### src/rtl/ram_arbiter.sv
`timescale 1ns/1ps
// ram_arbiter: shares one single-port synchronous RAM between the core and a
// DMA/debug requester. One access per cycle. The core is favoured by default.
// A starvation counter forces a DMA slot after a run of core grants, and a
// bounded burst lock lets DMA take consecutive slots without locking out the core.
module ram_arbiter #(
    parameter int unsigned AW           = 10,
    parameter int unsigned DW           = 16,
    parameter int unsigned STARVE_LIMIT = 4,
    parameter int unsigned BURST_MAX    = 8
) (
    input  logic          clk,
    input  logic          rst_n,

    input  logic          core_req,
    input  logic          core_we,
    input  logic [AW-1:0] core_addr,
    input  logic [DW-1:0] core_wdata,
    output logic          core_gnt,
    output logic          core_rvalid,
    output logic [DW-1:0] core_rdata,

    input  logic          dma_req,
    input  logic          dma_we,
    input  logic          dma_lock,
    input  logic [AW-1:0] dma_addr,
    input  logic [DW-1:0] dma_wdata,
    output logic          dma_gnt,
    output logic          dma_rvalid,
    output logic [DW-1:0] dma_rdata,

    output logic [AW-1:0] ram_addr,
    output logic [DW-1:0] ram_din,
    output logic          ram_write,
    input  logic [DW-1:0] ram_dout
);

    localparam int unsigned SCW = $clog2(STARVE_LIMIT + 1);
    localparam int unsigned BCW = $clog2(BURST_MAX + 1);

    localparam logic [SCW-1:0] STARVE_LAST = SCW'(STARVE_LIMIT - 1);
    localparam logic [SCW-1:0] STARVE_SAT  = SCW'(STARVE_LIMIT);
    localparam logic [BCW-1:0] BURST_LAST  = BCW'(BURST_MAX - 1);

    typedef enum logic {
        S_CORE,
        S_DMA
    } state_t;

    state_t         state_q, state_d;
    logic [SCW-1:0] starve_cnt_q, starve_cnt_d;
    logic [BCW-1:0] burst_cnt_q, burst_cnt_d;
    logic           core_rvalid_q;
    logic           dma_rvalid_q;

    // Grant decode: priority follows the state; nothing is granted while in reset.
    always_comb begin
        core_gnt = 1'b0;
        dma_gnt  = 1'b0;
        if (rst_n) begin
            if (state_q == S_CORE) begin
                core_gnt = core_req;
                dma_gnt  = dma_req & ~core_req;
            end else begin
                dma_gnt  = dma_req;
                core_gnt = core_req & ~dma_req;
            end
        end
    end

    // RAM port mux: granted master drives the RAM; idle cycles park on the core address.
    always_comb begin
        ram_addr  = core_addr;
        ram_din   = core_wdata;
        ram_write = 1'b0;
        if (dma_gnt) begin
            ram_addr  = dma_addr;
            ram_din   = dma_wdata;
            ram_write = dma_we;
        end else if (core_gnt) begin
            ram_write = core_we;
        end
    end

    // Next-state logic for the priority FSM and its starvation/burst counters.
    always_comb begin
        state_d      = state_q;
        starve_cnt_d = starve_cnt_q;
        burst_cnt_d  = burst_cnt_q;
        unique case (state_q)
            S_CORE: begin
                if (dma_gnt || !dma_req) begin
                    starve_cnt_d = '0;
                end else if (core_gnt && (starve_cnt_q != STARVE_SAT)) begin
                    starve_cnt_d = starve_cnt_q + SCW'(1);
                end

                if (core_gnt && dma_req && (starve_cnt_q == STARVE_LAST)) begin
                    // Forced slot: DMA wins next cycle, no DMA grant taken yet.
                    state_d      = S_DMA;
                    starve_cnt_d = '0;
                    burst_cnt_d  = '0;
                end else if (dma_gnt && dma_lock && (BURST_MAX > 1)) begin
                    // Burst start: the grant just taken in S_CORE is the first
                    // of the burst, so the burst count starts at one, keeping the
                    // total run of consecutive DMA grants at BURST_MAX.
                    state_d      = S_DMA;
                    starve_cnt_d = '0;
                    burst_cnt_d  = BCW'(1);
                end
            end
            S_DMA: begin
                if (!dma_req) begin
                    state_d      = S_CORE;
                    starve_cnt_d = '0;
                    burst_cnt_d  = '0;
                end else if (dma_gnt) begin
                    if (dma_lock && (burst_cnt_q < BURST_LAST)) begin
                        burst_cnt_d = burst_cnt_q + BCW'(1);
                    end else begin
                        state_d      = S_CORE;
                        starve_cnt_d = '0;
                        burst_cnt_d  = '0;
                    end
                end
            end
            default: begin
                state_d      = S_CORE;
                starve_cnt_d = '0;
                burst_cnt_d  = '0;
            end
        endcase
    end

    // FSM and counter registers with synchronous active-low reset.
    always_ff @(posedge clk) begin
        if (!rst_n) begin
            state_q      <= S_CORE;
            starve_cnt_q <= '0;
            burst_cnt_q  <= '0;
        end else begin
            state_q      <= state_d;
            starve_cnt_q <= starve_cnt_d;
            burst_cnt_q  <= burst_cnt_d;
        end
    end

    // Read-return flags: one cycle after a granted read, aligned with RAM data.
    always_ff @(posedge clk) begin
        if (!rst_n) begin
            core_rvalid_q <= 1'b0;
            dma_rvalid_q  <= 1'b0;
        end else begin
            core_rvalid_q <= core_gnt & ~core_we;
            dma_rvalid_q  <= dma_gnt & ~dma_we;
        end
    end

    assign core_rvalid = core_rvalid_q;
    assign dma_rvalid  = dma_rvalid_q;
    assign core_rdata  = ram_dout;
    assign dma_rdata   = ram_dout;

endmodule

### config.mk
export PLATFORM = asap7
export DESIGN_NAME = ram_arbiter
export DESIGN_NICKNAME = d
export VERILOG_FILES = /design/src/rtl/ram_arbiter.sv
export SDC_FILE = /design/constraint.sdc
export NUM_CORES = 1
export LEC_CHECK = 0
export ABC_AREA = 1
export BUFFER_PORTS_ARGS = -buffer_cell BUFx2_ASAP7_75t_R
export CAP_MARGIN = 40
export CORE_AREA = 1 1 6.4 10.5
export CORNER = BC
export DETAILED_ROUTE_END_ITERATION = 16
export DIE_AREA = 0 0 7.4 11.5
export PLACE_DENSITY = 0.83
export SYNTH_ARGS = -nofsm -noshare
export SYNTH_HDL_FRONTEND = slang
export SYNTH_SLANG_ARGS = --single-unit
### constraint.sdc
# times in ps, capacitances in fF
create_clock -name clk -period 170 [get_ports clk]
set_input_delay 17 -clock clk [delete_from_list [all_inputs] [get_ports clk]]
set_output_delay 17 -clock clk [all_outputs]
set_load 0.5 [all_outputs]
### asap7_excerpts/config.mk
# Some lines of asap7/config.mk
# The design's config.mk overrides what is set with ?=.
export DONT_USE_CELLS          = *x1p*_ASAP7* *xp*_ASAP7*
export DONT_USE_CELLS          += SDF* ICG*
export IO_PLACER_H             ?= M4
export IO_PLACER_V             ?= M5
export PLACE_DENSITY ?= 0.60
export MIN_ROUTING_LAYER       ?= M2
export MIN_CLK_ROUTING_LAYER   ?= M4
export MAX_ROUTING_LAYER       ?= M7
### asap7_excerpts/tech.lef
# Some lines of asap7/lef/asap7_tech_1x_201209.lef
LAYER M2
  TYPE ROUTING ;
  DIRECTION HORIZONTAL ;
  WIDTH 0.018 ;
  PITCH 0.045 0.036 ;
END M2
LAYER M3
  TYPE ROUTING ;
  DIRECTION VERTICAL ;
  PITCH 0.036 ;
  WIDTH 0.018 ;
END M3
LAYER M4
  TYPE ROUTING ;
  DIRECTION HORIZONTAL ;
  PITCH 0.048 ;
  WIDTH 0.024 ;
END M4
LAYER M5
  TYPE ROUTING ;
  DIRECTION VERTICAL ;
  PITCH 0.048 ;
  WIDTH 0.024 ;
END M5
LAYER M6
  TYPE ROUTING ;
  DIRECTION HORIZONTAL ;
  PITCH 0.064 ;
  WIDTH 0.032 ;
END M6
LAYER M7
  TYPE ROUTING ;
  DIRECTION VERTICAL ;
  PITCH 0.064 ;
  WIDTH 0.032 ;
  TYPE ROUTING ;
  DIRECTION VERTICAL ;
END M7
# Some lines of asap7/lef/asap7sc7p5t_28_R_1x_220121a.lef
SITE asap7sc7p5t
  CLASS CORE ;
  SIZE 0.054 BY 0.270 ;
END asap7sc7p5t
### asap7_excerpts/setRC.tcl
# Some lines of asap7/setRC.tcl
# Resistance in kohm and capacitance in fF, per um of wire. Final timing uses extracted values instead.
set_layer_rc -layer M2 -resistance 4.62311E-02 -capacitance 1.84542E-01
set_layer_rc -layer M3 -resistance 3.63251E-02 -capacitance 1.53955E-01
set_layer_rc -layer M4 -resistance 2.03083E-02 -capacitance 1.89434E-01
set_layer_rc -layer M5 -resistance 1.93005E-02 -capacitance 1.71593E-01
set_layer_rc -layer M6 -resistance 1.18619E-02 -capacitance 1.76146E-01
set_layer_rc -layer M7 -resistance 1.25311E-02 -capacitance 1.47030E-01
set_wire_rc -signal -resistance 3.23151E-02 -capacitance 1.73323E-01
set_wire_rc -clock -resistance 5.13971E-02 -capacitance 1.44549E-01
### asap7_excerpts/cells.lib
/* Parts of the Liberty data used for synthesis and timing (excerpt, values as in the source). It
   holds, for a selection of cell families, the type with the most instances after synthesis (run
   1). It also covers part of the worst setup path after layout (run 1). Some of that path's arcs
   have their delay table, in full. Further tables are examples, with their first few index points
   only. All files have the units and conditions of the first. Everything else is left out. */
/* asap7/lib/NLDM/asap7sc7p5t_AO_RVT_FF_nldm_211120.lib.gz */
library (asap7sc7p5t_AO_RVT_FF_nldm_211120) {
  delay_model : table_lookup;
  capacitive_load_unit (1,ff);
  leakage_power_unit : "1pW";
  time_unit : "1ps";
  voltage_unit : "1V";
  input_threshold_pct_fall : 50;
  input_threshold_pct_rise : 50;
  nom_temperature : 0;
  nom_voltage : 0.77;
  output_threshold_pct_fall : 50;
  output_threshold_pct_rise : 50;
  slew_lower_threshold_pct_fall : 10;
  slew_lower_threshold_pct_rise : 10;
  slew_upper_threshold_pct_fall : 90;
  slew_upper_threshold_pct_rise : 90;
  operating_conditions (PVT_0P77V_0C) {
    process : 1;
    temperature : 0;
    voltage : 0.77;
  }
  power_lut_template (power_template_7x7_x1) {
    variable_1 : input_transition_time;
    variable_2 : total_output_net_capacitance;
  }
  cell (AO21x1_ASAP7_75t_R) {
    area : 0.08748;
    leakage_power () {
      value : 82.0151;
    }
    pin (Y) {
      direction : output;
      function : "(A1 * A2) + (B)";
      max_capacitance : 46.08;
      internal_power () {
        related_pin : "B";
        when : "(!A1 * !A2)";
        rise_power (power_template_7x7_x1) {
          index_1 ("5, 10, 20");
          index_2 ("0.72, 1.44");
          values ( \
            "0.124563, 0.130423", \
            "0.118582, 0.123404", \
            "0.11508, 0.119451" \
          );
        }
      }
    }
    pin (A1) {
      direction : input;
      capacitance : 0.620008;
    }
    pin (A2) {
      direction : input;
      capacitance : 0.634173;
    }
    pin (B) {
      direction : input;
      capacitance : 0.634463;
    }
  }
}
/* asap7/lib/NLDM/asap7sc7p5t_INVBUF_RVT_FF_nldm_220122.lib.gz */
library (asap7sc7p5t_INVBUF_RVT_FF_nldm_211120) {
  cell (BUFx2_ASAP7_75t_R) {
    area : 0.0729;
    leakage_power () {
      value : 86.9786;
    }
    pin (Y) {
      direction : output;
      function : "A";
      max_capacitance : 92.16;
    }
    pin (A) {
      direction : input;
      capacitance : 0.577042;
    }
  }
}
/* asap7/lib/NLDM/asap7sc7p5t_SIMPLE_RVT_FF_nldm_211120.lib.gz */
library (asap7sc7p5t_SIMPLE_RVT_FF_nldm_250407) {
  lu_table_template (delay_template_7x7) {
    variable_1 : input_net_transition;
    variable_2 : total_output_net_capacitance;
  }
  cell (AND2x4_ASAP7_75t_R) {
    area : 0.1458;
    pin (Y) {
      direction : output;
      function : "(A * B)";
      max_capacitance : 184.32;
      timing () {
        related_pin : "A";
        timing_sense : positive_unate;
        timing_type : combinational;
        cell_rise (delay_template_7x7) {
          index_1 ("5, 10, 20, 40, 80, 160, 320");
          index_2 ("2.88, 5.76, 11.52, 23.04, 46.08, 92.16, 184.32");
          values ( \
            "14.1591, 16.6576, 20.9702, 28.8884, 44.2646, 74.8238, 135.855", \
            "15.1338, 17.6328, 21.9474, 29.8748, 45.2522, 75.8174, 136.846", \
            "16.8354, 19.3491, 23.6948, 31.6259, 47.0055, 77.5706, 138.591", \
            "19.2631, 21.8257, 26.2379, 34.2473, 49.6735, 80.2376, 141.254", \
            "22.5092, 25.1424, 29.6168, 37.6645, 53.1453, 83.7773, 144.788", \
            "26.2042, 29.0096, 33.6181, 41.7608, 57.2003, 87.833, 148.959", \
            "29.3374, 32.5218, 37.4749, 45.8641, 61.4765, 92.1453, 153.268" \
          );
        }
      }
    }
    pin (A) {
      direction : input;
      capacitance : 1.12829;
    }
    pin (B) {
      direction : input;
      capacitance : 1.0873;
    }
  }
  cell (AND3x1_ASAP7_75t_R) {
    area : 0.08748;
    cell_leakage_power : 64.4823;
    leakage_power () {
      value : 64.4823;
    }
    pin (Y) {
      direction : output;
      function : "(A * B * C)";
      max_capacitance : 46.08;
    }
    pin (A) {
      direction : input;
      capacitance : 0.653322;
    }
    pin (B) {
      direction : input;
      capacitance : 0.612447;
    }
    pin (C) {
      direction : input;
      capacitance : 0.645417;
    }
  }
}
/* asap7/lib/NLDM/asap7sc7p5t_SEQ_RVT_FF_nldm_220123.lib */
library (asap7sc7p5t_SEQ_RVT_FF_nldm_220123) {
  lu_table_template (delay_template_7x7) {
    variable_1 : input_net_transition;
    variable_2 : total_output_net_capacitance;
  }
  cell (DFFHQNx1_ASAP7_75t_R) {
    area : 0.2916;
    pin (QN) {
      direction : output;
      function : "IQN";
      max_capacitance : 46.08;
      timing () {
        related_pin : "CLK";
        timing_sense : non_unate;
        timing_type : rising_edge;
        cell_fall (delay_template_7x7) {
          index_1 ("5, 10, 20, 40, 80, 160, 320");
          index_2 ("0.72, 1.44, 2.88, 5.76, 11.52, 23.04, 46.08");
          values ( \
            "32.221, 35.789, 41.5655, 50.4255, 65.2031, 92.4605, 145.878", \
            "33.746, 37.3171, 43.095, 51.954, 66.7169, 93.9906, 147.409", \
            "36.461, 40.0331, 45.8049, 54.6668, 69.46, 96.7046, 150.123", \
            "40.3932, 43.9543, 49.7248, 58.5865, 73.3693, 100.627, 154.045", \
            "45.564, 49.1282, 54.8955, 63.7651, 78.5317, 105.809, 159.231", \
            "52.3004, 55.8437, 61.6145, 70.4879, 85.2735, 112.537, 165.966", \
            "60.604, 64.1543, 69.9242, 78.7897, 93.5819, 120.861, 174.31" \
          );
        }
      }
    }
    pin (CLK) {
      direction : input;
      capacitance : 0.52201;
    }
    pin (D) {
      direction : input;
      capacitance : 0.62135;
    }
    ff (IQN,IQNN) {
      clocked_on : "CLK";
      next_state : "!D";
    }
  }
}
Yosys cells after proc, flatten, opt, wreduce, memory -nomap -nowiden --
Index checks and enable logic that the tools add are counted.
Storage, ports and cells: input bits 75, word-level logic and storage cells 60, flip-flop bits (word level) 10
Operators by class: bitwise gates (word level) 9, muxes and demuxes 28, add/subtract/negate cells 2, magnitude comparators 1, reductions and logical operators 9, equal/unequal tests 6
Operator list (count):
- $mux W3 | 7
- $mux W4 | 5
- $mux W16 | 1
- $mux W1 | 11
- $mux W10 | 1
- $ne A3 B3 Y1 const B | 3
- $pmux W4 S2 | 1
- $pmux W3 S2 | 1
- $logic_and A1 B1 Y1 | 5
- $ne A5 B1 Y1 const B | 1
- $not A1 Y1 | 5
- $add A4 B1 Y4 const B | 1
- $and A1 B1 Y1 | 4
- $lt A4 B3 Y1 const B | 1
- $add A3 B1 Y3 const B | 1
- $eq A3 B2 Y1 const B | 1
- $ne A3 B1 Y1 const B | 1
- $reduce_and A3 Y1 | 1
- $pmux W1 S2 | 1
- $reduce_and A2 Y1 | 1
- $logic_not A1 Y1 | 1
- $logic_or A1 B1 Y1 | 1

Longest topological paths before layout --
Gate-level depths: netlist (run 1).
word-level depth 10, gate-level depth with buffers 8

Worst setup path after synthesis (run 1) --
No wires, ideal clock.
kind reg2reg, from register starve_cnt_q[1], to register starve_cnt_q[2], cell stages (with the launch flop) 7, data arrival time 144.5 ps, path buffers 0, slack 10.2 ps, required time 154.7 ps, setup time 15.3 ps, cell sequence DFFHQNx1 > AND2x2 > AO21x1 > NAND2x1 > NAND2x2 > AND2x4 > NOR2x2
On the way: word-level cells in the longest chain between the ends 6
RTL lines:
- from (decl) | line 51 | logic [SCW-1:0] starve_cnt_q, starve_cnt_d;
- from (signal assigned) | line 143 | starve_cnt_q <= starve_cnt_d;
- $add A3 B1 Y3 | line 95 | starve_cnt_d = starve_cnt_q + SCW'(1);
- $mux W3 | line 94 | end else if (core_gnt && (starve_cnt_q != STARVE_SAT)) begin
- $mux W3 | line 92 | if (dma_gnt || !dma_req) begin
- $mux W3 | line 103 | end else if (dma_gnt && dma_lock && (BURST_MAX > 1)) begin
- $mux W3 | line 98 | if (core_gnt && dma_req && (starve_cnt_q == STARVE_LAST)) begin
- $pmux W3 S2 | line 90 | unique case (state_q)
Several ways; a longest one is shown, not always the timed one. The select of a mux whose other input is x is not followed. A chain may end at the register's enable or synchronous reset.

Worst setup path in the final report (run 1) --
from register state_q, to output ram_addr[1]
On the way: word-level cells in the longest chain between the ends 3
RTL lines:
- from (decl) | line 50 | state_t state_q, state_d;
- from (signal assigned) | line 142 | state_q <= state_d;
- $mux W1 | line 61 | if (state_q == S_CORE) begin
- $mux W1 | line 60 | if (rst_n) begin
- $mux W10 | line 76 | if (dma_gnt) begin
- to (decl) | line 32 | output logic [AW-1:0] ram_addr,
Every way passes these cells.

The excerpt's cells in the synthesized netlist (run 1) --
Cells by type:
- BUFx2 | count 32, total area 2.333 um2
- AO21x1 | count 27, total area 2.362 um2
- AND3x1 | count 26, total area 2.274 um2
- DFFHQNx1 | count 9, total area 2.624 um2
- AND2x4 | count 3, total area 0.437 um2
- types not in the excerpt (20) | count 85, total area 8.558 um2
- all cells | count 182, total area 18.590 um2

Worst setup path after layout (run 1), arc by arc --
Extracted parasitics: loads include the wires, and delays are computed at the effective capacitance, not at the whole load.
Launch: kind reg2out, launch clock arrival 28.7 ps
Arc by arc:
- DFFHQNx1 | timing arc CLK->QN, edge in and out rise->fall, input wire delay 0.0 ps, input transition 13.6 ps, fanout 2, output load 2.90 fF, cell delay 44.0 ps
- NAND2x2 | timing arc A->Y, edge in and out fall->rise, input wire delay 0.2 ps, input transition 25.1 ps, fanout 6, output load 6.78 fF, cell delay 21.4 ps
- AND2x4 | timing arc A->Y, edge in and out rise->rise, input wire delay 0.7 ps, input transition 28.8 ps, fanout 3, output load 10.16 fF, cell delay 23.3 ps
- INVx8 | timing arc A->Y, edge in and out rise->fall, input wire delay 0.6 ps, input transition 20.5 ps, fanout 14, output load 11.65 fF, cell delay 8.6 ps
- AO21x1 | timing arc A1->Y, edge in and out fall->fall, input wire delay 3.6 ps, input transition 18.0 ps, fanout 1, output load 0.77 fF, cell delay 18.2 ps
- BUFx3 | timing arc A->Y, edge in and out fall->fall, input wire delay 0.1 ps, input transition 7.5 ps, fanout 1, output load 0.68 fF, cell delay 12.1 ps
End of the path: data arrival time 161.6 ps, required time 153.0 ps, slack -8.6 ps

==> out/metrics.cfg, run 1 <==
[run_status]
status = complete, but fails checks
violations = setup timing

[clocking]
clk_latency_ps = 29
cts_tree = done
cts_buffers = 3
clk_pin_slew_worst_paths_ps = 14
root_buffer = BUFx2
clockBufferDepth = 2
htree_levels = 1
clkSinkCount = 9

[sta]
finClkSkew_ps = 1.375
maxSlewViolCount = 0
grt_setup_unrepaired = yes
worst_pin_slew_ps = 39.60
fin_ws_ps = -8.612
holdWs_ps = 3.457
fin_setup_tns_ps = -182.8
setup_viol = 26
hold_viol_final = 0
max_freq_mhz = 5599
period_share = 1.051
period_needed_ps = 178.6
maxSlewHeadroom = 0.8763

[synth]
syn_avg_cell_area_um2 = 0.1021
synth_simple_gate_area_frac = 0.3584
ys_seq_elements = 9
yosysSeqAreaShare = 0.1412
synthCells = 182
ys_types = 25
synth_fp_nets = 257
synth-xor-area-share = 0.01725
synth_compound_area_frac = 0.2478
yosysWarnings = 1
synth_comb_area_leader = simple AND/OR/NAND/NOR gates
synthesis.area_um2 = 18.59
synth_fa_ha_area_frac = 0

[route]
via_per_inst = 5.483
drt_first_pass_iters = 2
route.detailed.drc = 0
via_count = 1738
postRouteAntennaNets = 0
drt_iter0_markers = 16
drt-total-wl_um = 494
wl_per_cell_um = 1.558

[placed_design]
pre_cts_ws_ps = 2.732
gp_congestion = 0.4788
dp.cells = 305
place_hpwl_um = 404.8
numPortBuffers = 89

[floorplanning]
start_util = 0.3788
dieHeight_um = 11.50
io_pins = 138
fp.dieW_um = 7.400
die_area_um2 = 85.10
core.rowCount = 34
coreArea_um2 = 49.08

[finish]
fin_nets = 325
fillerInstances = 265
fin_util = 0.5303
drive_above_1_share = 0.5422
final_common_cell = BUFx2
area_growth_pct = 40.00
n_antenna_cell = 0
final_cell_mix = BUFx2, BUFx3, AO21x1
instances_no_fill = 317

[worst_setup_path]
cp_slowest_stage_delay_ps = 44
critPathTopFamily = simple AND/OR/NAND/NOR gates
path_cells = NAND2x2 -> AND2x4 -> INVx8 -> AO21x1 -> BUFx3
cp_data_required_time_ps = 153
cp_data_arrival_time_ps = 162
cp_slowest_cell = DFFHQNx1
cp.buffers_inverters = 2
endpoint_kind = output pin
crit_fanout = 14
worstSetupPathType = reg2out
cp-start-kind = flop

[power]
p_leak_nw = 16.54
power_density_nw_per_um2 = 11200
ir_drop_mv = 3.645

[grt]
grt_pass1_wl_um = 772
grt_max_degree = 23
grt.overflow.total = 0
grt_pass1_vias = 1763
grt_usage = 0.07042

[hold_path]
hp-class = in2reg

[job]
maxCapViolations = 0

## power by group
group          switching [W]  leakage (nW)  internal, W
registers         0.00000201          1.48    0.0000833
clock network      0.0000290         0.174    0.0000311
logic              0.0000597          14.9    0.0000863
## path summary, 6_finish.rpt
check / startpoint / cells past startpoint / end / slack [ps]
max: state_q / 5 / ram_addr[1] / -9
min: core_we / 3 / core_rvalid / 3
max reg2reg: state_q / 9 / starve_cnt_q[2] / 4
min reg2reg: starve_cnt_q[2] / 2 / starve_cnt_q[2] / 49
## sequential cells by signal (all words and copies together), names as in the netlist
signal,cells
dma_rvalid,1
core_rvalid,1
burst_cnt_q,3
starve_cnt_q,3
state_q,1
## timing repair
item	4_1_cts	5_1_grt
endpoints found under the setup margin	27	28
setup buffers	4	2
endpoints found under the hold margin	1	0
resized for setup	38	2
gates cloned	2	0
hold buffers	1	0
pin swaps	3	7
## logic make-up (layout without fill, tap and decap cells)
kind of cell	Yosys count	count (layout)
and+or+nand+nor	66	66
buffers and inverters	59	126
AOI/OAI and AO/OA	46	46
DFF	9	9
xor gates and xnor gates	2	2
## routing by layer
layer,up-vias,wire length [um],track usage
M4,81,59,0.02413
M6,0,0,0.0008183
M3,108,231,0.1497
M1,698,-,-
M2,841,144,0.1159
M5,10,58,0.05005
M7,-,0,0
## synth_stat cells (all sizes together)
master / count / area, um^2
AND2: 8 / 0.8748
OAI21: 7 / 0.8165
NOR3: 2 / 0.3208
XOR2: 2 / 0.3208
OR2: 1 / 0.08748
DFFHQN: 9 / 2.624
AO32: 1 / 0.1166
AOI21: 8 / 0.9331
BUF: 43 / 3.587
AOI211: 1 / 0.1750
INV: 16 / 0.7873
AO21: 27 / 2.362
OA21: 2 / 0.2041
NAND2: 16 / 1.575
NOR2: 11 / 1.079
AND3: 26 / 2.274
NAND3: 2 / 0.4520
## cell type report
cell class,count,area (um^2),area share
Multi-Input combinational cell,114,11.71,0.4499
Timing Repair Buffer,105,8.442,0.3244
Sequential cell,9,2.624,0.1008
Tap cell,68,1.983,0.07619
Inverter,16,0.8602,0.03305
Clock buffer,4,0.2916,0.01120
Timing Repair inverter,1,0.1166,0.004482
## through the flow
step,power (W),instance area [um^2]
2_1_floorplan,0.0001767,18.59
3_3_place_gp,0.0002178,24.38
3_5_place_dp,0.0002185,24.38
4_1_cts,0.0002917,25.92
5_1_grt,0.0003023,26.03
6_report,0.0002915,26.03
## worst min-delay path: stages
cell	delay (ps)
BUFx2	11
INVx1	4
AND2x2	12
Power figures use the tool's default switching activity.
==> inputs of run 2 (changes only) <==
Settings changed: CELL_PAD_IN_SITES_DETAIL_PLACEMENT from default to 1, CELL_PAD_IN_SITES_GLOBAL_PLACEMENT from default to 1, CORE_AREA 1 1 6.4 10.5 to 1 1 7.5 12.5, DIE_AREA 0 0 7.4 11.5 to 0 0 8.5 13.5, PLACE_DENSITY 0.83 to 0.86.
==> run 2 against run 1 <==
  * Combinational power barely moved
  * Die area rose by 35%
  * Largest power group unchanged
  * Clock power rose by 33%
  * Utilization fell by 15 points
  * Via count rose by 4.8%
  * Sequential share of layout area fell by 0.51 points
  * Setup slack got worse by 6.6 ps
  * Final area rose by 5.4%
  * Hold slack got worse by 2.3 ps
  * The run still ends with setup timing unresolved
  * Clock skew fell by 0.56 ps
  * Sequential power barely moved
==> out/metrics.cfg, run 2 (synthesis gave the netlist of run 1 again) <==
[run_status]
status = complete, but fails checks
violations = setup timing

[worst_setup_path]
worstSetupPathType = reg2out
cp_slowest_stage_delay_ps = 45
endpoint_kind = output pin
cp_data_arrival_time_ps = 168
path_cells = NAND2x2 -> BUFx6f -> AND3x1 -> AO21x1 -> BUFx3
cp_slowest_cell = DFFHQNx1
crit_fanout = 18
cp_data_required_time_ps = 153
cp-start-kind = flop

[route]
drt_iter0_markers = 21
via_count = 1821
drt_first_pass_iters = 2
route.detailed.drc = 0
m2_length_um = 184
postRouteAntennaNets = 0
wl_per_cell_um = 1.771
drt-total-wl_um = 602
wl_m3_um = 307
dr_wl_m4_um = 73
via_per_inst = 5.356

[grt]
grt_use_m3 = 0.1399
grt_max_degree = 28
use_m2 = 0.09482
grt_pass1_wl_um = 855
grt_usage = 0.05919
grt_busiest_layer = M3
grt_pass1_vias = 1838
use_m4 = 0.02778
grt.overflow.total = 0

[floorplanning]
dieHeight_um = 13.50
io_pins = 138
die_area_um2 = 114.8
fp.dieW_um = 8.500
coreArea_um2 = 72.87
start_util = 0.2551
core.rowCount = 42

[sta]
finClkSkew_ps = 0.8162
grt_setup_unrepaired = yes
fin_ws_ps = -15.24
worst_pin_slew_ps = 40.76
period_share = 1.090
maxSlewHeadroom = 0.8726
setup_viol = 28
maxSlewViolCount = 0
period_needed_ps = 185.2
max_freq_mhz = 5398
hold_viol_final = 0

[finish]
reg_top3 = burst_cnt_q x3, starve_cnt_q x3
final_cell_mix = BUFx2, BUFx3, AO21x1
fin_nets = 332
n_antenna_cell = 0
area_growth_pct = 47.53
fillerInstances = 507
drive_above_1_share = 0.5703
stdcell_area_um2 = 27.43
final_common_cell = BUFx2

[placed_design]
dpl-instance-area_um2 = 24.87
gp_congestion = 0.5406
numPortBuffers = 89
place_hpwl_um = 485.1

[power]
ir_drop_mv = 2.345
p_leak_nw = 17.89
total_power_w = 0.0003131
power_density_nw_per_um2 = 11420

[clocking]
clkSinkCount = 9
clk_latency_ps = 35
cts_buffers = 3
cts_tree = done
htree_levels = 1
clk_pin_slew_worst_paths_ps = 11
root_buffer = BUFx4
clockBufferDepth = 2

[job]
maxCapViolations = 0

[hold_path]
hp-class = in2reg

run 2: per-layer routing:
metal / up-vias / share of wire
M6: 0 / 0
M3: 120 / 0.51
M5: 6 / 0.061
M1: 712 / -
M2: 904 / 0.31
M7: - / 0
M4: 79 / 0.12
run 2: timing repair:
action / in CTS / in global routing
cloned: 0 / 1
setup buffers: 6 / 6
resized for setup: 16 / 22
setup endpoints to repair: 27 / 34
pin swaps: 4 / 12
hold buffers: 2 / 0
hold endpoints to repair: 2 / 0
run 2: cell type report:
type	instances	area, um^2	share of cell area
Timing Repair Buffer	112	9.083	0.3312
Clock buffer	4	0.3791	0.01382
Multi-Input combinational cell	114	11.88	0.4333
Inverter	16	0.9040	0.03296
Tap cell	84	2.449	0.08931
Sequential cell	9	2.624	0.09569
Timing Repair inverter	1	0.1021	0.003721
run 2: per-stage QoR:
stage	setup TNS [ps]	setup WS, ps	hold WS (ps)	cells	util
floorplan	0	10.23	13.40	182	-
global placement	0	6.722	27.00	322	0.3413
detailed placement	0	3.448	27.43	322	0.3413
CTS	-350.0	-14.67	1.553	334	0.3595
global route	-555.4	-21.87	1.408	340	0.3764
finish	-378.4	-15.24	1.142	340	0.3764
run 2: where the power goes:
part           leakage, nW  internal, W  switching [W]   total, W
registers             1.48    0.0000835     0.00000214  0.0000856
logic                 16.1    0.0000856      0.0000618   0.000147
clock network        0.272    0.0000495      0.0000305  0.0000800
run 2: final timing paths:
check / from / end / slack [ps] / depth (start not counted)
setup / recovery: state_q / ram_din[11] / -15 / 5
hold / removal: dma_we / dma_rvalid / 1 / 3
setup reg to reg: state_q / starve_cnt_q[1] / -1 / 9
hold reg to reg: starve_cnt_q[2] / starve_cnt_q[2] / 50 / 2
run 2: critical path: cells and delay by family, from the launching register on:
kind	cells	cell delay (ps)
compound gates	1	12
buf+inv	2	33
flops	1	45
simple gates	2	39
